### src/rtl/io_uart_pkg.sv
// Shared definitions for the io_uart peripheral: register offsets, STATUS bit
// positions, the FSM state type used by both serial engines and a divisor helper.
package io_uart_pkg;

  localparam logic [1:0] UART_REG_DATA    = 2'd0;
  localparam logic [1:0] UART_REG_STATUS  = 2'd1;
  localparam logic [1:0] UART_REG_DIVISOR = 2'd2;

  localparam int STAT_TX_FULL      = 0;
  localparam int STAT_TX_EMPTY     = 1;
  localparam int STAT_RX_VALID     = 2;
  localparam int STAT_RX_OVERRUN   = 3;
  localparam int STAT_TX_BUSY      = 4;
  localparam int STAT_RX_FRAME_ERR = 5;

  typedef enum logic [1:0] {
    IDLE  = 2'd0,
    START = 2'd1,
    DATA  = 2'd2,
    STOP  = 2'd3
  } uart_state_t;

  // Divisors below 2 would leave no room for a mid-bit sample point.
  function automatic logic [15:0] eff_divisor(input logic [15:0] div);
    return (div < 16'd2) ? 16'd2 : div;
  endfunction

endpackage

### src/rtl/io_uart_sync_fifo.sv
// Single-clock FIFO with full/empty flags; a push and a pop in the same cycle
// both take effect. DEPTH must be a power of two so the pointers wrap freely.
module sync_fifo #(
  parameter int WIDTH = 8,
  parameter int DEPTH = 16
) (
  input  logic             clk,
  input  logic             rst,
  input  logic             push,
  input  logic             pop,
  input  logic [WIDTH-1:0] din,
  output logic [WIDTH-1:0] dout,
  output logic             full,
  output logic             empty
);

  localparam int AW = $clog2(DEPTH);
  localparam logic [AW-1:0] PTR_ONE = {{(AW-1){1'b0}}, 1'b1};
  localparam logic [AW:0]   CNT_ONE = {{AW{1'b0}}, 1'b1};
  localparam logic [AW:0]   CNT_MAX = (AW+1)'(DEPTH);

  logic [WIDTH-1:0] mem_q [DEPTH];
  logic [WIDTH-1:0] mem_d [DEPTH];
  logic [AW-1:0]    wr_ptr_q, wr_ptr_d;
  logic [AW-1:0]    rd_ptr_q, rd_ptr_d;
  logic [AW:0]      count_q, count_d;
  logic             push_ok_s, pop_ok_s;

  // Next-state for storage, pointers and occupancy.
  always_comb begin
    full      = (count_q == CNT_MAX);
    empty     = (count_q == {(AW+1){1'b0}});
    push_ok_s = push & ~full;
    pop_ok_s  = pop & ~empty;
    dout      = mem_q[rd_ptr_q];
    mem_d     = mem_q;
    wr_ptr_d  = push_ok_s ? (wr_ptr_q + PTR_ONE) : wr_ptr_q;
    rd_ptr_d  = pop_ok_s ? (rd_ptr_q + PTR_ONE) : rd_ptr_q;
    if (push_ok_s) begin
      mem_d[wr_ptr_q] = din;
    end else begin
      mem_d = mem_q;
    end
    case ({push_ok_s, pop_ok_s})
      2'b10:   count_d = count_q + CNT_ONE;
      2'b01:   count_d = count_q - CNT_ONE;
      default: count_d = count_q;
    endcase
  end

  // State registers.
  always_ff @(posedge clk or negedge rst) begin
    if (!rst) begin
      for (int i = 0; i < DEPTH; i++) mem_q[i] <= {WIDTH{1'b0}};
      wr_ptr_q <= {AW{1'b0}};
      rd_ptr_q <= {AW{1'b0}};
      count_q  <= {(AW+1){1'b0}};
    end else begin
      mem_q    <= mem_d;
      wr_ptr_q <= wr_ptr_d;
      rd_ptr_q <= rd_ptr_d;
      count_q  <= count_d;
    end
  end

endmodule

### src/rtl/io_uart.sv
// Memory-mapped 8N1 UART: DATA/STATUS/DIVISOR registers on the core I/O bus,
// a FIFO-fed transmit shifter and a single-byte receive holding register.
module io_uart
  import io_uart_pkg::*;
#(
  parameter int TX_FIFO_DEPTH   = 16,
  parameter int DEFAULT_DIVISOR = 868
) (
  input  logic        clk,
  input  logic        rst,
  input  logic        io_bus_rd_en,
  input  logic        io_bus_wr_en,
  input  logic        io_bus_cs,
  input  logic [31:0] io_bus_address,
  input  logic [31:0] io_bus_wr_data,
  output logic [31:0] io_bus_rd_data,
  input  logic        uart_rx,
  output logic        uart_tx
);

  logic [1:0]  reg_sel_s;
  logic        wr_s, rd_s, data_wr_s, data_rd_s, status_wr_s;
  logic        fifo_push_s, fifo_pop_s, fifo_full_s, fifo_empty_s;
  logic [7:0]  fifo_dout_s;
  logic [31:0] status_s;
  logic        rx_fall_s, rx_done_s, rx_ferr_s;
  logic [15:0] rx_half_s;
  logic        unused_s;

  logic [15:0] div_q, div_d;
  logic [31:0] rd_data_q, rd_data_d;

  uart_state_t tx_state_q, tx_state_d;
  logic [15:0] tx_cnt_q, tx_cnt_d, tx_div_q, tx_div_d;
  logic [2:0]  tx_bit_q, tx_bit_d;
  logic [7:0]  tx_sh_q, tx_sh_d;
  logic        tx_q, tx_d;

  logic        rx_sync1_q, rx_sync2_q, rx_prev_q;
  uart_state_t rx_state_q, rx_state_d;
  logic [15:0] rx_cnt_q, rx_cnt_d, rx_div_q, rx_div_d;
  logic [2:0]  rx_bit_q, rx_bit_d;
  logic [7:0]  rx_sh_q, rx_sh_d, rx_byte_q, rx_byte_d;
  logic        rx_valid_q, rx_valid_d, rx_overrun_q, rx_overrun_d;
  logic        rx_ferr_q, rx_ferr_d;

  assign unused_s = ^{io_bus_address[31:4], io_bus_address[1:0], io_bus_wr_data[31:16]};
  assign io_bus_rd_data = rd_data_q;
  assign uart_tx        = tx_q;

  sync_fifo #(.WIDTH(8), .DEPTH(TX_FIFO_DEPTH)) u_tx_fifo (
    .clk   (clk),
    .rst   (rst),
    .push  (fifo_push_s),
    .pop   (fifo_pop_s),
    .din   (io_bus_wr_data[7:0]),
    .dout  (fifo_dout_s),
    .full  (fifo_full_s),
    .empty (fifo_empty_s)
  );

  // Bus decode, divisor register and registered read mux (write wins over read).
  always_comb begin
    reg_sel_s   = io_bus_address[3:2];
    wr_s        = io_bus_cs & io_bus_wr_en;
    rd_s        = io_bus_cs & io_bus_rd_en & ~io_bus_wr_en;
    data_wr_s   = wr_s & (reg_sel_s == UART_REG_DATA);
    data_rd_s   = rd_s & (reg_sel_s == UART_REG_DATA);
    status_wr_s = wr_s & (reg_sel_s == UART_REG_STATUS);
    fifo_push_s = data_wr_s & ~fifo_full_s;
    div_d = (wr_s && reg_sel_s == UART_REG_DIVISOR) ? io_bus_wr_data[15:0] : div_q;
    status_s = 32'd0;
    status_s[STAT_TX_FULL]      = fifo_full_s;
    status_s[STAT_TX_EMPTY]     = fifo_empty_s;
    status_s[STAT_RX_VALID]     = rx_valid_q;
    status_s[STAT_RX_OVERRUN]   = rx_overrun_q;
    status_s[STAT_TX_BUSY]      = (tx_state_q != IDLE);
    status_s[STAT_RX_FRAME_ERR] = rx_ferr_q;
    rd_data_d = 32'd0;
    if (rd_s) begin
      case (reg_sel_s)
        UART_REG_DATA:    rd_data_d = rx_valid_q ? {24'd0, rx_byte_q} : 32'd0;
        UART_REG_STATUS:  rd_data_d = status_s;
        UART_REG_DIVISOR: rd_data_d = {16'd0, div_q};
        default:          rd_data_d = 32'd0;
      endcase
    end else begin
      rd_data_d = 32'd0;
    end
  end

  // TX shifter: the divisor is captured per frame; STOP chains directly into START.
  always_comb begin
    tx_state_d = tx_state_q;
    tx_cnt_d   = tx_cnt_q;
    tx_div_d   = tx_div_q;
    tx_bit_d   = tx_bit_q;
    tx_sh_d    = tx_sh_q;
    tx_d       = tx_q;
    fifo_pop_s = 1'b0;
    case (tx_state_q)
      IDLE: begin
        tx_d = 1'b1;
        if (!fifo_empty_s) begin
          fifo_pop_s = 1'b1;
          tx_sh_d    = fifo_dout_s;
          tx_div_d   = eff_divisor(div_q);
          tx_cnt_d   = 16'd0;
          tx_state_d = START;
          tx_d       = 1'b0;
        end else begin
          tx_state_d = IDLE;
        end
      end
      START: begin
        if (tx_cnt_q == tx_div_q - 16'd1) begin
          tx_cnt_d   = 16'd0;
          tx_bit_d   = 3'd0;
          tx_state_d = DATA;
          tx_d       = tx_sh_q[0];
        end else begin
          tx_cnt_d = tx_cnt_q + 16'd1;
        end
      end
      DATA: begin
        if (tx_cnt_q == tx_div_q - 16'd1) begin
          tx_cnt_d = 16'd0;
          if (tx_bit_q == 3'd7) begin
            tx_state_d = STOP;
            tx_d       = 1'b1;
          end else begin
            tx_bit_d = tx_bit_q + 3'd1;
            tx_sh_d  = {1'b0, tx_sh_q[7:1]};
            tx_d     = tx_sh_q[1];
          end
        end else begin
          tx_cnt_d = tx_cnt_q + 16'd1;
        end
      end
      STOP: begin
        if (tx_cnt_q == tx_div_q - 16'd1) begin
          tx_cnt_d = 16'd0;
          if (!fifo_empty_s) begin
            fifo_pop_s = 1'b1;
            tx_sh_d    = fifo_dout_s;
            tx_div_d   = eff_divisor(div_q);
            tx_state_d = START;
            tx_d       = 1'b0;
          end else begin
            tx_state_d = IDLE;
            tx_d       = 1'b1;
          end
        end else begin
          tx_cnt_d = tx_cnt_q + 16'd1;
        end
      end
      default: begin
        tx_state_d = IDLE;
        tx_d       = 1'b1;
      end
    endcase
  end

  // RX sampler: first sample floor(div/2) cycles after the detected falling edge.
  always_comb begin
    rx_state_d = rx_state_q;
    rx_cnt_d   = rx_cnt_q;
    rx_div_d   = rx_div_q;
    rx_bit_d   = rx_bit_q;
    rx_sh_d    = rx_sh_q;
    rx_done_s  = 1'b0;
    rx_ferr_s  = 1'b0;
    rx_fall_s  = rx_prev_q & ~rx_sync2_q;
    rx_half_s  = {1'b0, rx_div_q[15:1]};
    case (rx_state_q)
      IDLE: begin
        if (rx_fall_s) begin
          rx_state_d = START;
          rx_cnt_d   = 16'd0;
          rx_div_d   = eff_divisor(div_q);
        end else begin
          rx_state_d = IDLE;
        end
      end
      START: begin
        if (rx_cnt_q == rx_half_s - 16'd1) begin
          rx_cnt_d   = 16'd0;
          rx_bit_d   = 3'd0;
          rx_state_d = rx_sync2_q ? IDLE : DATA;
        end else begin
          rx_cnt_d = rx_cnt_q + 16'd1;
        end
      end
      DATA: begin
        if (rx_cnt_q == rx_div_q - 16'd1) begin
          rx_cnt_d   = 16'd0;
          rx_sh_d    = {rx_sync2_q, rx_sh_q[7:1]};
          rx_bit_d   = rx_bit_q + 3'd1;
          rx_state_d = (rx_bit_q == 3'd7) ? STOP : DATA;
        end else begin
          rx_cnt_d = rx_cnt_q + 16'd1;
        end
      end
      STOP: begin
        if (rx_cnt_q == rx_div_q - 16'd1) begin
          rx_cnt_d   = 16'd0;
          rx_state_d = IDLE;
          rx_done_s  = rx_sync2_q;
          rx_ferr_s  = ~rx_sync2_q;
        end else begin
          rx_cnt_d = rx_cnt_q + 16'd1;
        end
      end
      default: rx_state_d = IDLE;
    endcase
  end

  // Receive holding register and sticky flags; a new event beats a same-cycle clear.
  always_comb begin
    rx_byte_d    = rx_byte_q;
    rx_valid_d   = data_rd_s ? 1'b0 : rx_valid_q;
    rx_overrun_d = (status_wr_s && io_bus_wr_data[STAT_RX_OVERRUN]) ? 1'b0 : rx_overrun_q;
    rx_ferr_d    = (status_wr_s && io_bus_wr_data[STAT_RX_FRAME_ERR]) ? 1'b0 : rx_ferr_q;
    if (rx_done_s) begin
      if (rx_valid_q && !data_rd_s) begin
        rx_overrun_d = 1'b1;
      end else begin
        rx_byte_d  = rx_sh_q;
        rx_valid_d = 1'b1;
      end
    end else begin
      rx_ferr_d = rx_ferr_s ? 1'b1 : rx_ferr_d;
    end
  end

  // State registers.
  always_ff @(posedge clk or negedge rst) begin
    if (!rst) begin
      div_q        <= 16'(DEFAULT_DIVISOR);
      rd_data_q    <= 32'd0;
      tx_state_q   <= IDLE;
      tx_cnt_q     <= 16'd0;
      tx_div_q     <= 16'd2;
      tx_bit_q     <= 3'd0;
      tx_sh_q      <= 8'd0;
      tx_q         <= 1'b1;
      rx_sync1_q   <= 1'b1;
      rx_sync2_q   <= 1'b1;
      rx_prev_q    <= 1'b1;
      rx_state_q   <= IDLE;
      rx_cnt_q     <= 16'd0;
      rx_div_q     <= 16'd2;
      rx_bit_q     <= 3'd0;
      rx_sh_q      <= 8'd0;
      rx_byte_q    <= 8'd0;
      rx_valid_q   <= 1'b0;
      rx_overrun_q <= 1'b0;
      rx_ferr_q    <= 1'b0;
    end else begin
      div_q        <= div_d;
      rd_data_q    <= rd_data_d;
      tx_state_q   <= tx_state_d;
      tx_cnt_q     <= tx_cnt_d;
      tx_div_q     <= tx_div_d;
      tx_bit_q     <= tx_bit_d;
      tx_sh_q      <= tx_sh_d;
      tx_q         <= tx_d;
      rx_sync1_q   <= uart_rx;
      rx_sync2_q   <= rx_sync1_q;
      rx_prev_q    <= rx_sync2_q;
      rx_state_q   <= rx_state_d;
      rx_cnt_q     <= rx_cnt_d;
      rx_div_q     <= rx_div_d;
      rx_bit_q     <= rx_bit_d;
      rx_sh_q      <= rx_sh_d;
      rx_byte_q    <= rx_byte_d;
      rx_valid_q   <= rx_valid_d;
      rx_overrun_q <= rx_overrun_d;
      rx_ferr_q    <= rx_ferr_d;
    end
  end

endmodule
### config.mk
export PLATFORM = asap7
export DESIGN_NAME = io_uart
export DESIGN_NICKNAME = d
export VERILOG_FILES = /design/src/rtl/io_uart_pkg.sv /design/src/rtl/io_uart_sync_fifo.sv /design/src/rtl/io_uart.sv
export SDC_FILE = /design/constraint.sdc
export NUM_CORES = 1
export LEC_CHECK = 0
export ABC_CLOCK_PERIOD_IN_PS = 530
export BUFFER_PORTS_ARGS = -buffer_cell BUFx3_ASAP7_75t_R
export CORE_MARGIN = 2.5
export CORE_UTILIZATION = 50
export CORNER = TC
export DETAILED_ROUTE_END_ITERATION = 6
export GPL_TIMING_DRIVEN = 0
export PLACE_DENSITY = 0.7
export SLEW_MARGIN = 40
export SYNTH_ARGS = -nofsm -noshare
export SYNTH_HDL_FRONTEND = slang
export SYNTH_SLANG_ARGS = --single-unit
### constraint.sdc
# times in ps, capacitances in fF
create_clock -name clk -period 530 [get_ports clk]
set_input_delay 0 -clock clk [delete_from_list [all_inputs] [get_ports clk]]
set_output_delay 0 -clock clk [all_outputs]
set_load 10 [all_outputs]
### asap7_excerpts/config.mk
# Excerpt of asap7/config.mk
# The design's config.mk overrides what is set with ?=.
export DONT_USE_CELLS          = *x1p*_ASAP7* *xp*_ASAP7*
export DONT_USE_CELLS          += SDF* ICG*
export IO_PLACER_H             ?= M4
export IO_PLACER_V             ?= M5
export MIN_ROUTING_LAYER       ?= M2
export MIN_CLK_ROUTING_LAYER   ?= M4
export MAX_ROUTING_LAYER       ?= M7
### asap7_excerpts/tech.lef
# Excerpt of asap7/lef/asap7_tech_1x_201209.lef
LAYER M2
  TYPE ROUTING ;
  DIRECTION HORIZONTAL ;
  WIDTH 0.018 ;
  PITCH 0.045 0.036 ;
END M2
LAYER M3
  TYPE ROUTING ;
  DIRECTION VERTICAL ;
  PITCH 0.036 ;
  WIDTH 0.018 ;
END M3
LAYER M4
  TYPE ROUTING ;
  DIRECTION HORIZONTAL ;
  PITCH 0.048 ;
  WIDTH 0.024 ;
END M4
LAYER M5
  TYPE ROUTING ;
  DIRECTION VERTICAL ;
  PITCH 0.048 ;
  WIDTH 0.024 ;
END M5
LAYER M6
  TYPE ROUTING ;
  DIRECTION HORIZONTAL ;
  PITCH 0.064 ;
  WIDTH 0.032 ;
END M6
LAYER M7
  TYPE ROUTING ;
  DIRECTION VERTICAL ;
  PITCH 0.064 ;
  WIDTH 0.032 ;
  TYPE ROUTING ;
  DIRECTION VERTICAL ;
END M7
# Excerpt of asap7/lef/asap7sc7p5t_28_R_1x_220121a.lef
SITE asap7sc7p5t
  CLASS CORE ;
  SIZE 0.054 BY 0.270 ;
END asap7sc7p5t
### asap7_excerpts/setRC.tcl
# Excerpt of asap7/setRC.tcl
# Resistance in kohm and capacitance in fF, per um of wire. Final timing uses extracted values instead.
set_layer_rc -layer M2 -resistance 4.62311E-02 -capacitance 1.84542E-01
set_layer_rc -layer M3 -resistance 3.63251E-02 -capacitance 1.53955E-01
set_layer_rc -layer M4 -resistance 2.03083E-02 -capacitance 1.89434E-01
set_layer_rc -layer M5 -resistance 1.93005E-02 -capacitance 1.71593E-01
set_layer_rc -layer M6 -resistance 1.18619E-02 -capacitance 1.76146E-01
set_layer_rc -layer M7 -resistance 1.25311E-02 -capacitance 1.47030E-01
set_wire_rc -signal -resistance 3.23151E-02 -capacitance 1.73323E-01
set_wire_rc -clock -resistance 5.13971E-02 -capacitance 1.44549E-01
### asap7_excerpts/cells.lib
/* Parts of the Liberty data used for synthesis and timing (excerpt, values as in the source).
   Cells: for some kinds of gate, the type with the most instances after synthesis (run 1). Some
   cells of the worst setup path after layout (run 1) are included. Delay tables are given for some
   arcs of that path. Of an arc's conditions, only those that set its delay on the path are kept.
   All files have the units and conditions of the first. Everything else is left out. */
/* asap7/lib/NLDM/asap7sc7p5t_AO_RVT_TT_nldm_211120.lib.gz */
library (asap7sc7p5t_AO_RVT_TT_nldm_211120) {
  delay_model : table_lookup;
  capacitive_load_unit (1,ff);
  leakage_power_unit : "1pW";
  time_unit : "1ps";
  voltage_unit : "1V";
  nom_temperature : 25;
  nom_voltage : 0.7;
  operating_conditions (PVT_0P7V_25C) {
    process : 1;
    temperature : 25;
    voltage : 0.7;
  }
  cell (AO21x1_ASAP7_75t_R) {
    area : 0.08748;
    leakage_power () {
      value : 121.333;
    }
    pin (Y) {
      direction : output;
      function : "(A1 * A2) + (B)";
      max_capacitance : 46.08;
    }
    pin (A1) {
      direction : input;
      capacitance : 0.556025;
    }
    pin (A2) {
      direction : input;
      capacitance : 0.57002;
    }
    pin (B) {
      direction : input;
      capacitance : 0.570737;
    }
  }
}
/* asap7/lib/NLDM/asap7sc7p5t_INVBUF_RVT_TT_nldm_220122.lib.gz */
library (asap7sc7p5t_INVBUF_RVT_TT_nldm_211120) {
  lu_table_template (delay_template_7x7_x1) {
    variable_1 : input_net_transition;
    variable_2 : total_output_net_capacitance;
  }
  cell (INVx1_ASAP7_75t_R) {
    area : 0.04374;
    leakage_power () {
      value : 51.1588;
    }
    pin (Y) {
      direction : output;
      function : "!A";
      max_capacitance : 46.08;
      timing () {
        related_pin : "A";
        timing_sense : negative_unate;
        timing_type : combinational;
        cell_rise (delay_template_7x7_x1) {
          index_1 ("5, 10, 20, 40, 80, 160, 320");
          index_2 ("0.72, 1.44, 2.88, 5.76, 11.52, 23.04, 46.08");
          values ( \
            "6.90715, 9.84125, 15.5755, 26.9756, 49.6911, 95.0852, 185.841", \
            "8.69936, 11.6159, 17.3129, 28.738, 51.4415, 96.774, 187.526", \
            "11.5932, 15.2686, 21.1646, 32.4575, 55.0418, 100.506, 191.151", \
            "15.6899, 20.6986, 28.2361, 39.9619, 62.513, 107.798, 198.791", \
            "21.0838, 28.1233, 38.7407, 54.3196, 77.9532, 123.03, 213.516", \
            "28.5652, 38.3047, 53.061, 74.7708, 106.1, 154.007, 243.749", \
            "38.8422, 52.0426, 72.259, 102.852, 146.785, 210.057, 305.864" \
          );
        }
      }
    }
    pin (A) {
      direction : input;
      capacitance : 0.619928;
    }
  }
}
/* asap7/lib/NLDM/asap7sc7p5t_SEQ_RVT_TT_nldm_220123.lib */
library (asap7sc7p5t_SEQ_RVT_TT_nldm_220123) {
  cell (DFFASRHQNx1_ASAP7_75t_R) {
    area : 0.37908;
    leakage_power () {
      value : 288.555;
    }
    pin (QN) {
      direction : output;
      function : "IQN";
      max_capacitance : 46.08;
    }
    pin (CLK) {
      direction : input;
      capacitance : 0.462899;
    }
    pin (D) {
      direction : input;
      capacitance : 0.561679;
    }
    pin (RESETN) {
      direction : input;
      capacitance : 0.73979;
    }
    pin (SETN) {
      direction : input;
      capacitance : 1.07945;
    }
    ff (IQN,IQNN) {
      clear : "!SETN";
      clocked_on : "CLK";
      next_state : "!D";
      preset : "!RESETN";
    }
  }
}
/* asap7/lib/NLDM/asap7sc7p5t_SIMPLE_RVT_TT_nldm_211120.lib.gz */
library (asap7sc7p5t_SIMPLE_RVT_TT_nldm_211120) {
  lu_table_template (delay_template_7x7_x1) {
    variable_1 : input_net_transition;
    variable_2 : total_output_net_capacitance;
  }
  cell (AND5x1_ASAP7_75t_R) {
    area : 0.11664;
    pin (Y) {
      direction : output;
      function : "(A * B * C * D * E)";
      max_capacitance : 368.64;
      timing () {
        related_pin : "C";
        timing_sense : positive_unate;
        timing_type : combinational;
        cell_rise (delay_template_7x7_x1) {
          index_1 ("5, 10, 20, 40, 80, 160, 320");
          index_2 ("5.76, 11.52, 23.04, 46.08, 92.16, 184.32, 368.64");
          values ( \
            "59.0264, 82.5559, 128.22, 219.086, 400.656, 763.605, 1489.53", \
            "60.15, 83.6899, 129.354, 220.21, 401.786, 764.723, 1490.66", \
            "62.0912, 85.6268, 131.294, 222.153, 403.737, 766.812, 1492.61", \
            "65.6967, 89.2544, 134.928, 225.783, 407.372, 770.448, 1496.25", \
            "71.9429, 95.6734, 141.4, 232.275, 413.845, 776.784, 1502.72", \
            "81.0108, 104.961, 150.997, 241.989, 423.517, 786.554, 1512.4", \
            "93.1115, 117.179, 163.246, 254.688, 436.609, 799.393, 1525.24" \
          );
        }
      }
    }
    pin (A) {
      direction : input;
      capacitance : 0.515454;
    }
    pin (B) {
      direction : input;
      capacitance : 0.467662;
    }
    pin (C) {
      direction : input;
      capacitance : 0.466734;
    }
    pin (D) {
      direction : input;
      capacitance : 0.468173;
    }
    pin (E) {
      direction : input;
      capacitance : 0.505024;
    }
  }
  cell (NAND2x1_ASAP7_75t_R) {
    area : 0.08748;
    leakage_power () {
      value : 91.2355;
    }
    pin (Y) {
      direction : output;
      function : "(!A) + (!B)";
      max_capacitance : 46.08;
    }
    pin (A) {
      direction : input;
      capacitance : 0.990183;
    }
    pin (B) {
      direction : input;
      capacitance : 0.990331;
    }
  }
  cell (NOR2x1_ASAP7_75t_R) {
    area : 0.08748;
    leakage_power () {
      value : 82.0628;
    }
    pin (Y) {
      direction : output;
      function : "(!A * !B)";
      max_capacitance : 46.08;
    }
    pin (A) {
      direction : input;
      capacitance : 1.00136;
    }
    pin (B) {
      direction : input;
      capacitance : 1.01718;
    }
  }
  cell (XNOR2x2_ASAP7_75t_R) {
    area : 0.16038;
    pin (Y) {
      direction : output;
      function : "(A * B) + (!A * !B)";
      max_capacitance : 92.16;
      timing () {
        related_pin : "B";
        timing_sense : positive_unate;
        timing_type : combinational;
        when : "A";
        cell_rise (delay_template_7x7_x1) {
          index_1 ("5, 10, 20, 40, 80, 160, 320");
          index_2 ("1.44, 2.88, 5.76, 11.52, 23.04, 46.08, 92.16");
          values ( \
            "22.3553, 26.1395, 32.61, 44.4656, 67.4577, 113.131, 204.299", \
            "23.8582, 27.6292, 34.0974, 45.9548, 68.9524, 114.627, 205.796", \
            "27.1661, 30.9165, 37.3785, 49.2335, 72.2339, 117.911, 209.079", \
            "33.0188, 36.8211, 43.2759, 55.1543, 78.1709, 123.862, 215.042", \
            "41.1439, 45.0216, 51.5942, 63.5779, 86.7565, 132.376, 223.508", \
            "52.2915, 56.4018, 63.1445, 75.1174, 98.0915, 144.059, 235.277", \
            "66.4744, 71.0558, 78.2856, 90.4357, 113.369, 159.322, 250.654" \
          );
        }
      }
    }
    pin (A) {
      direction : input;
      capacitance : 0.972655;
    }
    pin (B) {
      direction : input;
      capacitance : 0.940348;
    }
  }
}
# Use of the excerpt's cells after synthesis (run 1)
[synth_cell_usage] cell_type="DFFASRHQNx1" count=278 area_um2=105.384
[synth_cell_usage] cell_type="AO21x1" count=164 area_um2=14.347
[synth_cell_usage] cell_type="INVx1" count=149 area_um2=6.517
[synth_cell_usage] cell_type="NAND2x1" count=147 area_um2=12.860
[synth_cell_usage] cell_type="NOR2x1" count=131 area_um2=11.460
[synth_cell_usage] cell_type="XNOR2x2" count=49 area_um2=7.859
[synth_cell_usage] cell_type="AND5x1" count=14 area_um2=1.633
[synth_cell_usage] cell_type="types not in the excerpt (38)" count=691 area_um2=71.063
[synth_cell_usage] cell_type="total" count=1623 area_um2=231.122

# Worst setup path after layout (run 1), arc by arc
# Extracted parasitics: loads include the wires, and delays are computed at the effective capacitance, not at the whole load.
[layout_path_start] path_kind="flip-flop to flip-flop" launch_clock_arrival_ps=87.0
[layout_arcs] cell_type="DFFASRHQNx1" pins="CLK to QN" edge_in_out="rise to rise" wire_delay_in_ps=0.0 input_slew_ps=16.7 load_fF=4.65 arc_delay_ps=77.3 out_arrival_ps=164.3
[layout_arcs] cell_type="AND5x1" pins="C to Y" edge_in_out="rise to rise" wire_delay_in_ps=0.8 input_slew_ps=56.7 load_fF=1.95 arc_delay_ps=52.6 out_arrival_ps=217.7
[layout_arcs] cell_type="AND5x1" pins="B to Y" edge_in_out="rise to rise" wire_delay_in_ps=0.3 input_slew_ps=27.3 load_fF=1.36 arc_delay_ps=44.2 out_arrival_ps=262.1
[layout_arcs] cell_type="XNOR2x2" pins="B to Y" edge_in_out="rise to fall" wire_delay_in_ps=0.2 input_slew_ps=21.9 load_fF=2.06 arc_delay_ps=40.1 out_arrival_ps=302.4
[layout_arcs] cell_type="OR4x1" pins="D to Y" edge_in_out="fall to fall" wire_delay_in_ps=0.3 input_slew_ps=14.4 load_fF=1.50 arc_delay_ps=42.7 out_arrival_ps=345.4
[layout_arcs] cell_type="OR4x2" pins="A to Y" edge_in_out="fall to fall" wire_delay_in_ps=0.3 input_slew_ps=20.2 load_fF=6.25 arc_delay_ps=56.0 out_arrival_ps=401.6
[layout_arcs] cell_type="AO21x2" pins="A1 to Y" edge_in_out="fall to fall" wire_delay_in_ps=2.3 input_slew_ps=36.9 load_fF=3.06 arc_delay_ps=38.0 out_arrival_ps=441.9
[layout_arcs] cell_type="INVx1" pins="A to Y" edge_in_out="fall to rise" wire_delay_in_ps=0.3 input_slew_ps=17.6 load_fF=1.53 arc_delay_ps=14.7 out_arrival_ps=456.9
[layout_arcs] cell_type="FAx1" pins="CI to CON" edge_in_out="rise to fall" wire_delay_in_ps=0.1 input_slew_ps=18.0 load_fF=1.94 arc_delay_ps=25.5 out_arrival_ps=482.5
[layout_arcs] cell_type="INVx1" pins="A to Y" edge_in_out="fall to rise" wire_delay_in_ps=0.2 input_slew_ps=39.4 load_fF=0.71 arc_delay_ps=15.5 out_arrival_ps=498.2
[layout_arcs] cell_type="AND4x1" pins="A to Y" edge_in_out="rise to rise" wire_delay_in_ps=0.1 input_slew_ps=16.9 load_fF=1.09 arc_delay_ps=31.4 out_arrival_ps=529.7
[layout_arcs] cell_type="AO22x1" pins="A2 to Y" edge_in_out="rise to rise" wire_delay_in_ps=0.1 input_slew_ps=18.3 load_fF=1.06 arc_delay_ps=27.3 out_arrival_ps=557.1
[layout_arcs] cell_type="XNOR2x2" pins="B to Y" edge_in_out="rise to rise" wire_delay_in_ps=0.1 input_slew_ps=15.9 load_fF=0.59 arc_delay_ps=23.6 out_arrival_ps=580.8
[layout_path_end] arrival_time_ps=580.9 required_time_ps=598.9 slack_ps=18.0

==> tab_implementation.tex, run 1 <==
\begin{tabular}{lr}
\hline
Metric & Value \\
\hline
\multicolumn{2}{l}{\textbf{Finish}} \\
\quad Fraction of final layout cells sized beyond drive strength 1 & between 30\% and 40\% \\
\quad Synth-to-Final Area Change & 16.1\% \\
\quad Antenna cell count & 0 \\
\quad Final layout net count & 2155 \\
\multicolumn{2}{l}{\textbf{Synthesis}} \\
\quad Count of distinct cell types in the synthesized netlist & 45 \\
\quad Most numerous cell types in the synthesized netlist & 278 x DFFASRHQNx1\_ASAP7\_75t\_R, 164 x AO21x1\_ASAP7\_75t\_R, 149 x INVx1\_ASAP7\_75t\_R \\
\quad Library cell occupying the most area in the post-synthesis netlist & DFFASRHQNx1\_ASAP7\_75t\_R \\
\quad Most common flop cell mapped by yosys & DFFASRHQNx1\_ASAP7\_75t\_R \\
\quad Mean Syn Cell Area & 0.142 µm² \\
\quad Share of synthesized area occupied by flip-flops and latches & 45.6\% \\
\quad Area contributors post-synth & DFFASRHQNx1\_ASAP7\_75t\_R 46\%, AO21x1\_ASAP7\_75t\_R 6.2\%, NAND2x1\_ASAP7\_75t\_R 5.6\%, NOR2x1\_ASAP7\_75t\_R 5.0\%, OA21x2\_ASAP7\_75t\_R 3.9\% \\
\quad Number of instances in the synthesized netlist & between 1500 and 2000 \\
\quad Most frequently used cell type in the post-synthesis netlist & DFFASRHQNx1\_ASAP7\_75t\_R \\
\quad Fraction of synthesized cell area taken by the top area cell type & 45.6\% \\
\quad Register bit count reported by yosys & between 200 and 300 \\
\quad Synthesis warning total & 1 \\
\quad Netlist area before placement & approximately 230 µm² \\
\quad Ys async rst share & 100\% \\
\multicolumn{2}{l}{\textbf{Global route}} \\
\quad Number of global-route vias before repair & 14548 \\
\quad GRT Residual Overflow & 0 \\
\quad Pin count of the biggest net entering global routing & 79 \\
\quad Global-route wire length before repair & 7.88 mm \\
\quad Tot GR Track Use & between 8 and 9\% \\
\multicolumn{2}{l}{\textbf{Power}} \\
\quad Cell leakage power & 217 nW \\
\quad Power per Cell Area & 7480 mW/mm² \\
\quad Total power & 2.01 mW \\
\quad Worst IR Drop VDD & 5730 µV \\
\multicolumn{2}{l}{\textbf{Critical path}} \\
\quad Largest fanout on the critical path & 7 \\
\quad End of the worst register-to-register path & u\_tx\_fifo.count\_q[4] \\
\quad Critical path launch point type & register \\
\quad Worst r2r path cells & 12 \\
\quad Arrival time at the worst endpoint & 581 ps \\
\quad Data required time of the worst path & 599 ps \\
\quad Reg-to-reg critical path startpoint & tx\_div\_q[2] \\
\quad Crit. End Element & register \\
\quad Flop2flop setup slack & 18 ps \\
\quad Worst setup path class & reg2reg \\
\multicolumn{2}{l}{\textbf{Timing}} \\
\quad Worst hold margin & -1.24 ps \\
\quad Time the worst path needs with I/O delays and setup & around 510 ps \\
\quad Final hold violations & 3 \\
\quad Number of slew-limit violations in the final report & 0 \\
\quad Max Clock Freq & between 1500 and 2000 MHz \\
\quad Final setup slack of the worst path & 18.0 ps \\
\quad Transition time at the pin with the least slew margin & 183 ps \\
\quad Number of endpoints failing setup at the final stage & 0 \\
\quad Share of the cycle needed by the critical path after routing & 96.6\% \\
\quad Final clock skew & 10.0 ps \\
\quad Tightest slew margin relative to the limit & approximately 43\% \\
\quad Final setup TNS & 0 ps \\
\quad Unrepaired setup endpoints after global routing & no \\
\multicolumn{2}{l}{\textbf{Detailed routing}} \\
\quad Total iterations of the first detailed-routing run & 4 \\
\quad Total via count after detailed routing & between 15000 and 20000 \\
\quad Vias per Instance & 7.29 \\
\quad Final routed wire length divided by cell count & 2.28 µm \\
\quad Total wirelength of the detailed-routed design & just over 5 mm \\
\quad Violation count after the first detailed-routing iteration & 420 \\
\quad Detailed-route DRC error count & 0 \\
\quad Antenna viol nets, final & 0 \\
\multicolumn{2}{l}{\textbf{Floorplan}} \\
\quad Top-level port count & between 100 and 150 \\
\quad Die Y-Extent & 26.5 µm \\
\quad Initial Utilization & 51.2\% \\
\quad Die ar. & about 700 µm² \\
\quad Std-Cell Core Area & roughly 450 µm² \\
\quad Width of the die & approximately 26 µm \\
\quad Count of standard-cell rows & 78 \\
\multicolumn{2}{l}{\textbf{Placement}} \\
\quad RD Place Congestion & 0.590 \\
\quad Placement Setup Slack & 1.33 ps \\
\quad Buffers added on ports & 37 \\
\quad Sum of net half-perimeters after detailed placement & 3.65 mm \\
\multicolumn{2}{l}{\textbf{Clock network}} \\
\quad Reg clk slew, reported paths & 21 ps \\
\quad CTS tree & built \\
\quad CTS Root Cell & BUFx8\_ASAP7\_75t\_R \\
\quad Sink Count & 278 \\
\quad Number of levels in the clock H-tree & 1 \\
\quad Worst-skew pair later-pin latency & 90 ps \\
\quad Max Buffers Root-to-Sink & 3 \\
\quad Total CTS buffers & 17 \\
\multicolumn{2}{l}{\textbf{Run status}} \\
\quad Violations in the final reports & hold timing \\
\quad Run status & complete, but fails checks \\
\multicolumn{2}{l}{\textbf{Worst hold path}} \\
\quad HP Class & in2reg \\
\quad Worst hold path cell count & 5 \\
\quad Hold Crit Endpoint & u\_tx\_fifo.mem\_q[97] \\
\quad Startpoint of the tightest hold check path & io\_bus\_wr\_data[1] \\
\multicolumn{2}{l}{\textbf{Job}} \\
\quad Max cap viols & 0 \\
\hline
\end{tabular}
[critical path: stages (launching register included)]
cell and delay (ps):
DFFASRHQNx1_ASAP7_75t_R 77, AND5x1_ASAP7_75t_R 53, AND5x1_ASAP7_75t_R 44, XNOR2x2_ASAP7_75t_R 40, OR4x1_ASAP7_75t_R 43, OR4x2_ASAP7_75t_R 56, AO21x2_ASAP7_75t_R 38, INVx1_ASAP7_75t_R 15
FAx1_ASAP7_75t_R 25, INVx1_ASAP7_75t_R 16, AND4x1_ASAP7_75t_R 31, AO22x1_ASAP7_75t_R 27, XNOR2x2_ASAP7_75t_R 24
[per-stage QoR]
step           instances  util [%]  area, µm²
4_1_cts             2245      59.3        268
5_1_grt             2251      59.4        268
3_5_place_dp        2111      56.1        253
2_1_floorplan       1915         -        244
6_report            2251      59.4        268
3_3_place_gp        2108      55.7        252
[flip-flops by register name, indices dropped and copies added, names as in the netlist, 16 cells and up]
name / flops
tx_div_q: 16
io_bus_rd_data: 16
div_q: 16
tx_cnt_q: 16
u_tx_fifo.mem_q: 128
rx_div_q: 16
rx_cnt_q: 16
[routing by layer]
| metal | vias to the layer above | routed length (µm) | track usage, % |
|---|---|---|---|
| M2 | 9240 | 1880 | 20.6 |
| M3 | 1057 | 2630 | 18.2 |
| M4 | 68 | 520 | 1.23 |
| M1 | 6041 | - | - |
| M7 | - | 2 | 0 |
| M5 | 4 | 99 | 1.13 |
| M6 | 4 | 0 | 0 |
[area by class of cell]
cell class                      instances  area (µm²)
Clock inverter                          7       0.904
Multi-Input combinational cell       1075         110
Timing Repair Buffer                  150        12.9
Sequential cell                       278         105
Tie cell                              294        12.9
Tap cell                              156        4.55
Inverter                              149        6.52
Fill cell                            2363         183
Clock buffer                           23        5.95
Buffer                                119        9.30
[how the worst max path moves through the flow]
| stage | start | to | slack [ps] |
|---|---|---|---|
| floorplan | tx_div_q[5] | u_tx_fifo.count_q[4] | 38 |
| global placement | tx_div_q[5] | u_tx_fifo.count_q[4] | 4 |
| detailed placement | tx_div_q[6] | u_tx_fifo.count_q[4] | 1 |
| CTS | tx_div_q[5] | u_tx_fifo.count_q[4] | 2 |
| global route | tx_div_q[2] | u_tx_fifo.count_q[4] | 0.2 |
| finish | tx_div_q[2] | u_tx_fifo.count_q[4] | 18 |
[cells by family (layout without fill, tap and decap cells)]
| family | count (synthesis) | in the layout | share of synthesized area, % |
|---|---|---|---|
| buffers and inverters | 268 | 448 | 6.84 |
| AND/OR/NAND/NOR | 587 | 587 | 23.5 |
| XOR/XNOR | 80 | 80 | 5.57 |
| flip-flops | 278 | 278 | 45.6 |
| other | 2 | 294 | 0.0379 |
| adder cells (fa/ha/maj) | 1 | 1 | 0.0883 |
| AO/OA/AOI/OAI | 407 | 407 | 18.4 |
[timing repair]
item                                    4_1_cts  5_1_grt
hold endpoints to repair                    427        2
pin swaps                                     0        1
endpoints found under the setup margin        1        2
hold buffers                                103        1
setup buffers                                 1        5
[report_power, final]
group	internal, mW	switching, mW
clock	0.242	0.228
combinational	0.366	0.287
sequential	0.743	0.140
total	1.35	0.655
[cell usage in the layout, fill, tap and decap left out, drive strengths merged, types with 23 or more instances in the layout]
master     count
AND4          23
OR3           66
XNOR2         52
BUF          292
AOI21         36
AO21         165
OA211         72
DFFASRHQN    278
NAND2        147
AND2          72
OA21          89
NOR2         131
TIEHI        278
AND3          82
INV          155
XOR2          28
OAI21         24
Note: power is estimated with default switching activity, not from simulation.
==> inputs of run 2 (changes only) <==
CORE_UTILIZATION = 60   (was 50)
PLACE_DENSITY = 0.81   (was 0.7)
SYNTH_HIERARCHICAL = 1   (was unset)
SYNTH_MINIMUM_KEEP_SIZE = 0   (was unset)
==> run 2 against run 1 <==
Effect of this change:
- the run ends with setup timing unresolved
- final area increased by 4.9%
- setup slack got worse by 96 ps
- synthesized area increased by 3.0%
- utilization increased by 12 points
- sequential share of layout area down 1.8 points
- largest cell class unchanged
- highest routed layer is now M5
==> tab_implementation.tex, run 2 <==
\begin{tabular}{lr}
\hline
Metric & Value \\
\hline
\multicolumn{2}{l}{\textbf{Run status}} \\
\quad Run status & complete, but fails checks (unchanged) \\
\quad Violations in the final reports & setup timing (was hold timing) \\
\multicolumn{2}{l}{\textbf{Critical path}} \\
\quad Largest fanout on the critical path & 7 (unchanged) \\
\quad Crit. End Element & register (unchanged) \\
\quad Data required time of the worst path & 608 ps (was 599 ps) \\
\quad Arrival time at the worst endpoint & 686 ps (was 581 ps) \\
\quad Worst r2r path cells & 19 (was 12) \\
\quad Critical path launch point type & register (unchanged) \\
\quad Worst setup path class & reg2reg (unchanged) \\
\multicolumn{2}{l}{\textbf{Power}} \\
\quad Internal Dissipation & 1.46 mW (was 1.35 mW) \\
\quad Switching share of power & 32.6\% (about the same) \\
\quad Cell leakage power & 235 nW (was 217 nW) \\
\quad Logic gate share of total power & 33.4\% (was 32.6\%) \\
\quad Switching power total & 703 µW (was 655 µW) \\
\quad Power per Cell Area & 7680 mW/mm² (was 7480 mW/mm²) \\
\quad Total power & 2.16 mW (was 2.01 mW) \\
\quad Worst IR Drop VDD & 2770 µV (was 5730 µV) \\
\quad Clock network fraction of total power & 24.0\% (was 23.4\%) \\
\quad Sequential fraction of design power & 42.6\% (was 44.0\%) \\
\multicolumn{2}{l}{\textbf{Synthesis}} \\
\quad Most frequently used cell type in the post-synthesis netlist & DFFASRHQNx1\_ASAP7\_75t\_R (unchanged) \\
\quad Count of distinct cell types in the synthesized netlist & 48 (was 45) \\
\quad Mean Syn Cell Area & 0.144 µm² (was 0.142 µm²) \\
\quad Library cell occupying the most area in the post-synthesis netlist & DFFASRHQNx1\_ASAP7\_75t\_R (unchanged) \\
\quad Netlist area before placement & 238 µm² (was 231 µm²) \\
\quad Share of synthesized area occupied by flip-flops and latches & 44.3\% (was 45.6\%) \\
\quad Synthesis warning total & 33 (was 1) \\
\quad Ys async rst share & 100\% (unchanged) \\
\quad Most common flop cell mapped by yosys & DFFASRHQNx1\_ASAP7\_75t\_R (unchanged) \\
\quad Number of instances in the synthesized netlist & 1654 (was 1623) \\
\quad Fraction of synthesized cell area taken by the top area cell type & 44.3\% (was 45.6\%) \\
\quad Most numerous cell types in the synthesized netlist & 278 x DFFASRHQNx1\_ASAP7\_75t\_R, 175 x AO21x1\_ASAP7\_75t\_R, 156 x NAND2x1\_ASAP7\_75t\_R (was 278 x DFFASRHQNx1\_ASAP7\_75t\_R, 164 x AO21x1\_ASAP7\_75t\_R, 149 x INVx1\_ASAP7\_75t\_R) \\
\quad Register bit count reported by yosys & 278 (unchanged) \\
\quad Area contributors post-synth & DFFASRHQNx1\_ASAP7\_75t\_R 44\%, AO21x1\_ASAP7\_75t\_R 6.4\%, NAND2x1\_ASAP7\_75t\_R 5.7\%, NOR2x1\_ASAP7\_75t\_R 5.1\%, XNOR2x2\_ASAP7\_75t\_R 3.8\% (was DFFASRHQNx1\_ASAP7\_75t\_R 46\%, AO21x1\_ASAP7\_75t\_R 6.2\%, NAND2x1\_ASAP7\_75t\_R 5.6\%, NOR2x1\_ASAP7\_75t\_R 5.0\%, OA21x2\_ASAP7\_75t\_R 3.9\%) \\
\multicolumn{2}{l}{\textbf{Detailed routing}} \\
\quad Detailed-route DRC error count & 0 (unchanged) \\
\quad M4 Wirelength & 710 µm (was 520 µm) \\
\quad Final routed wire length divided by cell count & 2.30 µm (was 2.28 µm) \\
\quad M3 wire length & 2.81 mm (was 2.63 mm) \\
\quad Vias per Instance & 7.58 (was 7.29) \\
\quad Wire length on M2 & 1.75 mm (was 1.88 mm) \\
\quad Antenna viol nets, final & 0 (unchanged) \\
\quad Total wirelength of the detailed-routed design & 5.41 mm (was 5.14 mm) \\
\quad Total via count after detailed routing & 17820 (was 16414) \\
\quad Total iterations of the first detailed-routing run & 6 (was 4) \\
\quad Violation count after the first detailed-routing iteration & 550 (was 420) \\
\quad Highest routing layer actually used & M5 (was M7) \\
\multicolumn{2}{l}{\textbf{Floorplan}} \\
\quad Initial Utilization & 60.8\% (was 51.2\%) \\
\quad Die ar. & 621 µm² (was 702 µm²) \\
\quad Die Y-Extent & 24.9 µm (was 26.5 µm) \\
\quad Width of the die & 24.9 µm (was 26.5 µm) \\
\quad Top-level port count & 103 (unchanged) \\
\quad Std-Cell Core Area & 392 µm² (was 451 µm²) \\
\quad Count of standard-cell rows & 73 (was 78) \\
\multicolumn{2}{l}{\textbf{Finish}} \\
\quad Largest register FFs & 128 (unchanged) \\
\quad Final layout net count & 2254 (was 2155) \\
\quad Area taken by multi-input logic gates & 115 µm² (was 110 µm²) \\
\quad Antenna cell count & 0 (unchanged) \\
\quad Synth-to-Final Area Change & 18.1\% (was 16.1\%) \\
\quad Number of standard cells in the final layout excluding fillers & 2350 (was 2251) \\
\quad Fill cell count & 1860 (was 2363) \\
\quad Fraction of final layout cells sized beyond drive strength 1 & 32.7\% (was 30.8\%) \\
\quad Combined flip-flop and latch cell area & 105 µm² (unchanged) \\
\quad Most used cells in the layout excluding fill and tap cells & 278 x DFFASRHQNx1\_ASAP7\_75t\_R, 278 x TIEHIx1\_ASAP7\_75t\_R, 214 x BUFx2\_ASAP7\_75t\_R (was 278 x DFFASRHQNx1\_ASAP7\_75t\_R, 278 x TIEHIx1\_ASAP7\_75t\_R, 211 x BUFx2\_ASAP7\_75t\_R) \\
\quad Register with the most flip-flops & u\_tx\_fifo/mem\_q (was u\_tx\_fifo.mem\_q) \\
\multicolumn{2}{l}{\textbf{Timing}} \\
\quad Share of the cycle needed by the critical path after routing & 115\% (was 96.6\%) \\
\quad Number of endpoints failing setup at the final stage & 3 (was 0) \\
\quad Final clock skew & 7.59 ps (was 10.0 ps) \\
\quad Time the worst path needs with I/O delays and setup & 608 ps (was 512 ps) \\
\quad Unrepaired setup endpoints after global routing & yes (was no) \\
\quad Tightest slew margin relative to the limit & 42.7\% (was 42.9\%) \\
\quad Final setup slack of the worst path & -77.7 ps (was 18.0 ps) \\
\quad Transition time at the pin with the least slew margin & 183 ps (about the same) \\
\quad Max Clock Freq & 1650 MHz (was 1950 MHz) \\
\quad Number of slew-limit violations in the final report & 0 (unchanged) \\
\quad Final hold violations & 0 (was 3) \\
\multicolumn{2}{l}{\textbf{Placement}} \\
\quad RD Place Congestion & 0.597 (was 0.590) \\
\quad Sum of net half-perimeters after detailed placement & 3.80 mm (was 3.65 mm) \\
\quad Number of instances in the placed design & 2134 (was 2111) \\
\quad Buffers added on ports & 39 (was 37) \\
\multicolumn{2}{l}{\textbf{Global route}} \\
\quad Pin count of the biggest net entering global routing & 78 (was 79) \\
\quad GRT Residual Overflow & 0 (unchanged) \\
\quad Number of global-route vias before repair & 15853 (was 14548) \\
\quad Global-route wire length before repair & 8.42 mm (was 7.88 mm) \\
\quad Tot GR Track Use & 10.3\% (was 8.52\%) \\
\multicolumn{2}{l}{\textbf{Clock network}} \\
\quad CTS Root Cell & BUFx4\_ASAP7\_75t\_R (was BUFx8\_ASAP7\_75t\_R) \\
\quad Worst-skew pair later-pin latency & 100 ps (was 90 ps) \\
\quad Max Buffers Root-to-Sink & 3 (unchanged) \\
\quad CTS tree & built (unchanged) \\
\quad Number of levels in the clock H-tree & 2 (was 1) \\
\quad Sink Count & 278 (unchanged) \\
\quad Total CTS buffers & 35 (was 17) \\
\quad Reg clk slew, reported paths & 15 ps (was 21 ps) \\
\multicolumn{2}{l}{\textbf{Worst hold path}} \\
\quad HP Class & in2async (was in2reg) \\
\multicolumn{2}{l}{\textbf{Job}} \\
\quad Max cap viols & 0 (unchanged) \\
\hline
\end{tabular}
-- run 2: cell count changes in the layout (fill, tap and decap cells not counted), moves of 15 or more --
| cell | change |
|---|---|
| OR4x1_ASAP7_75t_R | +17 |
| BUFx8_ASAP7_75t_R | +34 |
| OR3x1_ASAP7_75t_R | -15 |
| AND2x2_ASAP7_75t_R | -33 |
| BUFx3_ASAP7_75t_R | +52 |
-- run 2: cell families after synthesis --
family	count (synthesis)	share of synthesized area, %
XOR/XNOR	84	5.66
AND/OR/NAND/NOR	561	22.3
adder cells (fa/ha/maj)	3	0.227
flip-flops	278	44.3
other	3	0.0551
buffers and inverters	273	7.41
AO/OA/AOI/OAI	452	20.1
-- run 2: worst paths after layout --
path                                         start                   end  slack (ps)
worst max register to register         tx_div_q[3]  u_tx_fifo/count_q[3]         -78
min in group clk                io_bus_wr_data[15]             div_q[15]           9
worst max-delay path                   tx_div_q[3]  u_tx_fifo/count_q[3]         -78
worst min register to register          rx_sync1_q            rx_sync2_q          47
max in group asynchronous                      rst            rx_sync2_q         273
worst min-delay path                           rst          tx_cnt_q[11]           2
-- run 2: power by group through the flow --
| stage | registers [mW] | clock network (mW) | logic [mW] |
|---|---|---|---|
| after floorplan | 0.909 | 0 | 0.601 |
| after global placement | 0.934 | 0 | 0.663 |
| after detailed placement | 0.932 | 0 | 0.679 |
| after CTS | 0.920 | 0.519 | 0.712 |
| after global routing | 0.930 | 0.541 | 0.754 |
| final | 0.921 | 0.518 | 0.722 |
-- run 2: timing repair --
action	CTS	global route
setup buffers	33	6
pin swaps	14	5
endpoints found under the hold margin	321	0
cloned	0	0
setup endpoints to repair	7	3
hold buffers	119	0
-- run 2: cell type report --
type	count	share of cell area (%)
buffer	131	4.07
clock buffer	55	2.95
clock inverter	4	0.104
inverter	141	2.22
multi-input combinational	1100	40.9
sequential	278	37.5
tap	146	1.51
tie	294	4.57
timing repair buffer	201	6.22
-- run 2: metrics by stage --
stage | util (%) | setup TNS [ps] | instance area (µm²) | worst slack [ps] | hold WS [ps]
detailed placement | 66.5 | -515 | 261 | -179 | 4.16
CTS | 71.7 | -125 | 281 | -79.9 | 0.652
floorplan | - | -251 | 251 | -123 | -26.7
global route | 71.8 | -182 | 281 | -92.5 | 0.111
finish | 71.8 | -138 | 281 | -77.7 | 1.81
global placement | 66.1 | -468 | 259 | -168 | 4.07
-- run 2: critical path, stage by stage, from the launching register on --
cell,delay [ps]
DFFASRHQNx1_ASAP7_75t_R,61
AND4x2_ASAP7_75t_R,47
BUFx3_ASAP7_75t_R,23
AND5x2_ASAP7_75t_R,40
XNOR2x2_ASAP7_75t_R,25
AND4x1_ASAP7_75t_R,37
AND5x2_ASAP7_75t_R,52
NOR2x2_ASAP7_75t_R,24
INVx5_ASAP7_75t_R,14
INVx3_ASAP7_75t_R,8
AO21x2_ASAP7_75t_R,27
AOI21x1_ASAP7_75t_R,21
FAx1_ASAP7_75t_R,25
INVx1_ASAP7_75t_R,25
FAx1_ASAP7_75t_R,26
BUFx3_ASAP7_75t_R,27
OR3x1_ASAP7_75t_R,29
OA21x2_ASAP7_75t_R,18
AO21x1_ASAP7_75t_R,21
XNOR2x2_ASAP7_75t_R,29
-- run 2: per-layer routing --
layer | up-vias | global-route usage [%]
M7 | - | 0
M6 | 0 | 0
M5 | 0 | 2.07
M4 | 127 | 2.07
M3 | 1529 | 22.2
M2 | 9776 | 23.8
M1 | 6388 | -
==> inputs of run 3 (changes only) <==
CTS_BUF_LIST = BUFx4_ASAP7_75t_R   (was unset)
==> run 3 against run 2 <==
Effect of this change:
- the run still ends with setup timing unresolved
- cell count up 1.7%
- fmax up 0.36%
- via count up 0.96%
- final area up 0.21%
- clock skew up 1.8 ps
- register-to-register slack better by 2 ps
- utilization up 0.15 points
- highest routed layer unchanged
==> tab_implementation.tex, run 3 (synthesis results as in run 2) <==
\begin{tabular}{lr}
\hline
Metric & Value \\
\hline
\multicolumn{2}{l}{\textbf{Timing}} \\
\quad Transition time at the pin with the least slew margin & 181 ps (was 183 ps) \\
\quad Share of the cycle needed by the critical path after routing & 114\% (was 115\%) \\
\quad Final hold violations & 0 (unchanged) \\
\quad Final setup slack of the worst path & -75.5 ps (was -77.7 ps) \\
\quad Final clock skew & 9.38 ps (was 7.59 ps) \\
\quad Tightest slew margin relative to the limit & 43.4\% (was 42.7\%) \\
\quad Unrepaired setup endpoints after global routing & yes (unchanged) \\
\quad Number of slew-limit violations in the final report & 0 (unchanged) \\
\quad Time the worst path needs with I/O delays and setup & 606 ps (was 608 ps) \\
\quad Number of endpoints failing setup at the final stage & 3 (unchanged) \\
\quad Final setup TNS & -129 ps (was -138 ps) \\
\quad Max Clock Freq & 1650 MHz (about the same) \\
\multicolumn{2}{l}{\textbf{Run status}} \\
\quad Run status & complete, but fails checks (unchanged) \\
\quad Violations in the final reports & setup timing (unchanged) \\
\multicolumn{2}{l}{\textbf{Finish}} \\
\quad Number of standard cells in the final layout excluding fillers & 2391 (was 2350) \\
\quad Synth-to-Final Area Change & 18.4\% (was 18.1\%) \\
\quad Final layout net count & 2278 (was 2254) \\
\quad Register with the most flip-flops & u\_tx\_fifo/mem\_q (unchanged) \\
\quad Largest register FFs & 128 (unchanged) \\
\quad End-of-flow core utilization & 72.0\% (was 71.8\%) \\
\quad Fraction of final layout cells sized beyond drive strength 1 & 33.9\% (was 32.7\%) \\
\quad Antenna cell count & 0 (unchanged) \\
\quad Most used cells in the layout excluding fill and tap cells & 278 x DFFASRHQNx1\_ASAP7\_75t\_R, 278 x TIEHIx1\_ASAP7\_75t\_R, 215 x BUFx2\_ASAP7\_75t\_R (was 278 x DFFASRHQNx1\_ASAP7\_75t\_R, 278 x TIEHIx1\_ASAP7\_75t\_R, 214 x BUFx2\_ASAP7\_75t\_R) \\
\multicolumn{2}{l}{\textbf{Critical path}} \\
\quad Arrival time at the worst endpoint & 685 ps (was 686 ps) \\
\quad Reg-to-reg critical path startpoint & tx\_div\_q[3] (unchanged) \\
\quad Flop2flop setup slack & -76 ps (was -78 ps) \\
\quad Data required time of the worst path & 609 ps (was 608 ps) \\
\quad Largest fanout on the critical path & 6 (was 7) \\
\quad Crit. End Element & register (unchanged) \\
\quad End of the worst register-to-register path & u\_tx\_fifo/count\_q[3] (unchanged) \\
\quad Endpoint of the worst setup timing path & u\_tx\_fifo/count\_q[3] (unchanged) \\
\quad Worst setup path class & reg2reg (unchanged) \\
\quad CP Launch Point & tx\_div\_q[3] (unchanged) \\
\quad Worst r2r path cells & 19 (unchanged) \\
\quad Critical path launch point type & register (unchanged) \\
\multicolumn{2}{l}{\textbf{Clock network}} \\
\quad Number of levels in the clock H-tree & 2 (unchanged) \\
\quad Reg clk slew, reported paths & 20 ps (was 15 ps) \\
\quad Sink Count & 278 (unchanged) \\
\quad CTS Root Cell & BUFx4\_ASAP7\_75t\_R (unchanged) \\
\quad CTS tree & built (unchanged) \\
\quad Max Buffers Root-to-Sink & 3 (unchanged) \\
\quad Worst-skew pair later-pin latency & 102 ps (was 100 ps) \\
\quad Total CTS buffers & 48 (was 35) \\
\multicolumn{2}{l}{\textbf{Job}} \\
\quad Max cap viols & 0 (unchanged) \\
\multicolumn{2}{l}{\textbf{Global route}} \\
\quad Global-route wire length before repair & 8.45 mm (was 8.42 mm) \\
\quad GRT Residual Overflow & 0 (unchanged) \\
\quad Number of global-route vias before repair & 16062 (was 15853) \\
\quad Tot GR Track Use & 10.4\% (was 10.3\%) \\
\quad Pin count of the biggest net entering global routing & 78 (unchanged) \\
\multicolumn{2}{l}{\textbf{Floorplan}} \\
\quad Die Y-Extent & 24.9 µm (unchanged) \\
\quad Width of the die & 24.9 µm (unchanged) \\
\quad Top-level port count & 103 (unchanged) \\
\quad Initial Utilization & 60.8\% (unchanged) \\
\quad Die ar. & 621 µm² (unchanged) \\
\quad Count of standard-cell rows & 73 (unchanged) \\
\quad Std-Cell Core Area & 392 µm² (unchanged) \\
\multicolumn{2}{l}{\textbf{Placement}} \\
\quad Buffers added on ports & 39 (unchanged) \\
\quad Sum of net half-perimeters after detailed placement & 3.80 mm (unchanged) \\
\quad Placement Setup Slack & -179 ps (unchanged) \\
\quad RD Place Congestion & 0.597 (unchanged) \\
\quad Number of instances in the placed design & 2134 (unchanged) \\
\multicolumn{2}{l}{\textbf{Power}} \\
\quad Total power & 2.11 mW (was 2.16 mW) \\
\quad Switching power total & 724 µW (was 703 µW) \\
\quad Internal Dissipation & 1.38 mW (was 1.46 mW) \\
\quad Sequential fraction of design power & 43.6\% (was 42.6\%) \\
\quad Logic gate share of total power & 34.4\% (was 33.4\%) \\
\quad Switching share of power & 34.4\% (was 32.6\%) \\
\quad Worst IR Drop VDD & 2740 µV (was 2770 µV) \\
\quad Power per Cell Area & 7480 mW/mm² (was 7680 mW/mm²) \\
\quad Cell leakage power & 234 nW (was 235 nW) \\
\quad Clock network fraction of total power & 22.0\% (was 24.0\%) \\
\multicolumn{2}{l}{\textbf{Detailed routing}} \\
\quad Total via count after detailed routing & 17991 (was 17820) \\
\quad Vias per Instance & 7.52 (was 7.58) \\
\quad Final routed wire length divided by cell count & 2.28 µm (was 2.30 µm) \\
\quad Total wirelength of the detailed-routed design & 5.46 mm (was 5.41 mm) \\
\quad Total iterations of the first detailed-routing run & 6 (unchanged) \\
\quad Detailed-route DRC error count & 0 (unchanged) \\
\quad Antenna viol nets, final & 0 (unchanged) \\
\quad Violation count after the first detailed-routing iteration & 550 (unchanged) \\
\multicolumn{2}{l}{\textbf{Worst hold path}} \\
\quad HP Class & in2reg (was in2async) \\
\hline
\end{tabular}
run 3: changes by cell type in the layout (fill, tap and decap cells not counted):
cell and change:
BUFx10_ASAP7_75t_R -2, BUFx2_ASAP7_75t_R +1, BUFx24_ASAP7_75t_R +1, BUFx3_ASAP7_75t_R -2, BUFx4_ASAP7_75t_R +58, BUFx6f_ASAP7_75t_R +1
BUFx8_ASAP7_75t_R -38, INVx2_ASAP7_75t_R +25, INVx3_ASAP7_75t_R -3
run 3: cell type report:
| type | count | area [µm²] |
|---|---|---|
| Multi-Input combinational cell | 1100 | 115 |
| Fill cell | 1872 | 110 |
| Sequential cell | 278 | 105 |
| Timing Repair Buffer | 212 | 18.7 |
| Tie cell | 294 | 12.9 |
| Buffer | 131 | 11.5 |
| Clock buffer | 63 | 6.43 |
| Inverter | 141 | 6.25 |
| Tap cell | 146 | 4.26 |
| Clock inverter | 26 | 1.53 |
run 3: how the worst min path moves through the flow:
stage                            from           endpoint  cells after the start
global route        io_bus_address[3]  io_bus_rd_data[3]                      7
detailed placement            uart_rx         rx_sync1_q                      1
global placement              uart_rx         rx_sync1_q                      1
floorplan                         rst           div_q[2]                      0
finish              io_bus_address[3]  io_bus_rd_data[3]                      7
CTS                 io_bus_address[3]  io_bus_rd_data[3]                      7
run 3: repair_timing:
item | 4_1_cts | 5_1_grt
pin swaps | 15 | 7
setup buffers | 30 | 7
cloned | 1 | 0
setup endpoints to repair | 7 | 3
hold buffers | 129 | 1
hold endpoints to repair | 322 | 6
run 3: power by group through the flow:
stage	clock [mW]	sequential (mW)	combinational [mW]
6_report	0.465	0.919	0.725
5_1_grt	0.490	0.927	0.757
4_1_cts	0.464	0.917	0.713
3_5_place_dp	0	0.932	0.679
3_3_place_gp	0	0.934	0.663
2_1_floorplan	0	0.909	0.601
run 3: stage by stage:
| stage | cell area [µm²] | hold WS, ps |
|---|---|---|
| 2_1_floorplan | 251 | -26.7 |
| 3_3_place_gp | 259 | 4.07 |
| 3_5_place_dp | 261 | 4.16 |
| 4_1_cts | 281 | 0.0450 |
| 5_1_grt | 282 | 0.589 |
| 6_report | 282 | 6.57 |
run 3: per-layer routing:
metal / GRT usage [%] / wire, µm
M3: 22.3 / 2840
M6: 0 / 0
M5: 2.00 / 121
M2: 23.7 / 1770
M4: 2.33 / 720
M7: 0 / 0
run 3: critical path, cell delays in order (launching register included):
cell and delay, ps:
DFFASRHQNx1_ASAP7_75t_R 63, AND4x2_ASAP7_75t_R 50, BUFx6f_ASAP7_75t_R 24, AND4x1_ASAP7_75t_R 35
XNOR2x2_ASAP7_75t_R 26, AND4x1_ASAP7_75t_R 35, AND5x2_ASAP7_75t_R 51, NOR2x2_ASAP7_75t_R 24
INVx5_ASAP7_75t_R 14, INVx3_ASAP7_75t_R 8, AO21x2_ASAP7_75t_R 27, AOI21x1_ASAP7_75t_R 20
FAx1_ASAP7_75t_R 25, INVx1_ASAP7_75t_R 25, FAx1_ASAP7_75t_R 25, BUFx3_ASAP7_75t_R 27
OR3x1_ASAP7_75t_R 29, OA21x2_ASAP7_75t_R 18, AO21x1_ASAP7_75t_R 22, XNOR2x2_ASAP7_75t_R 29
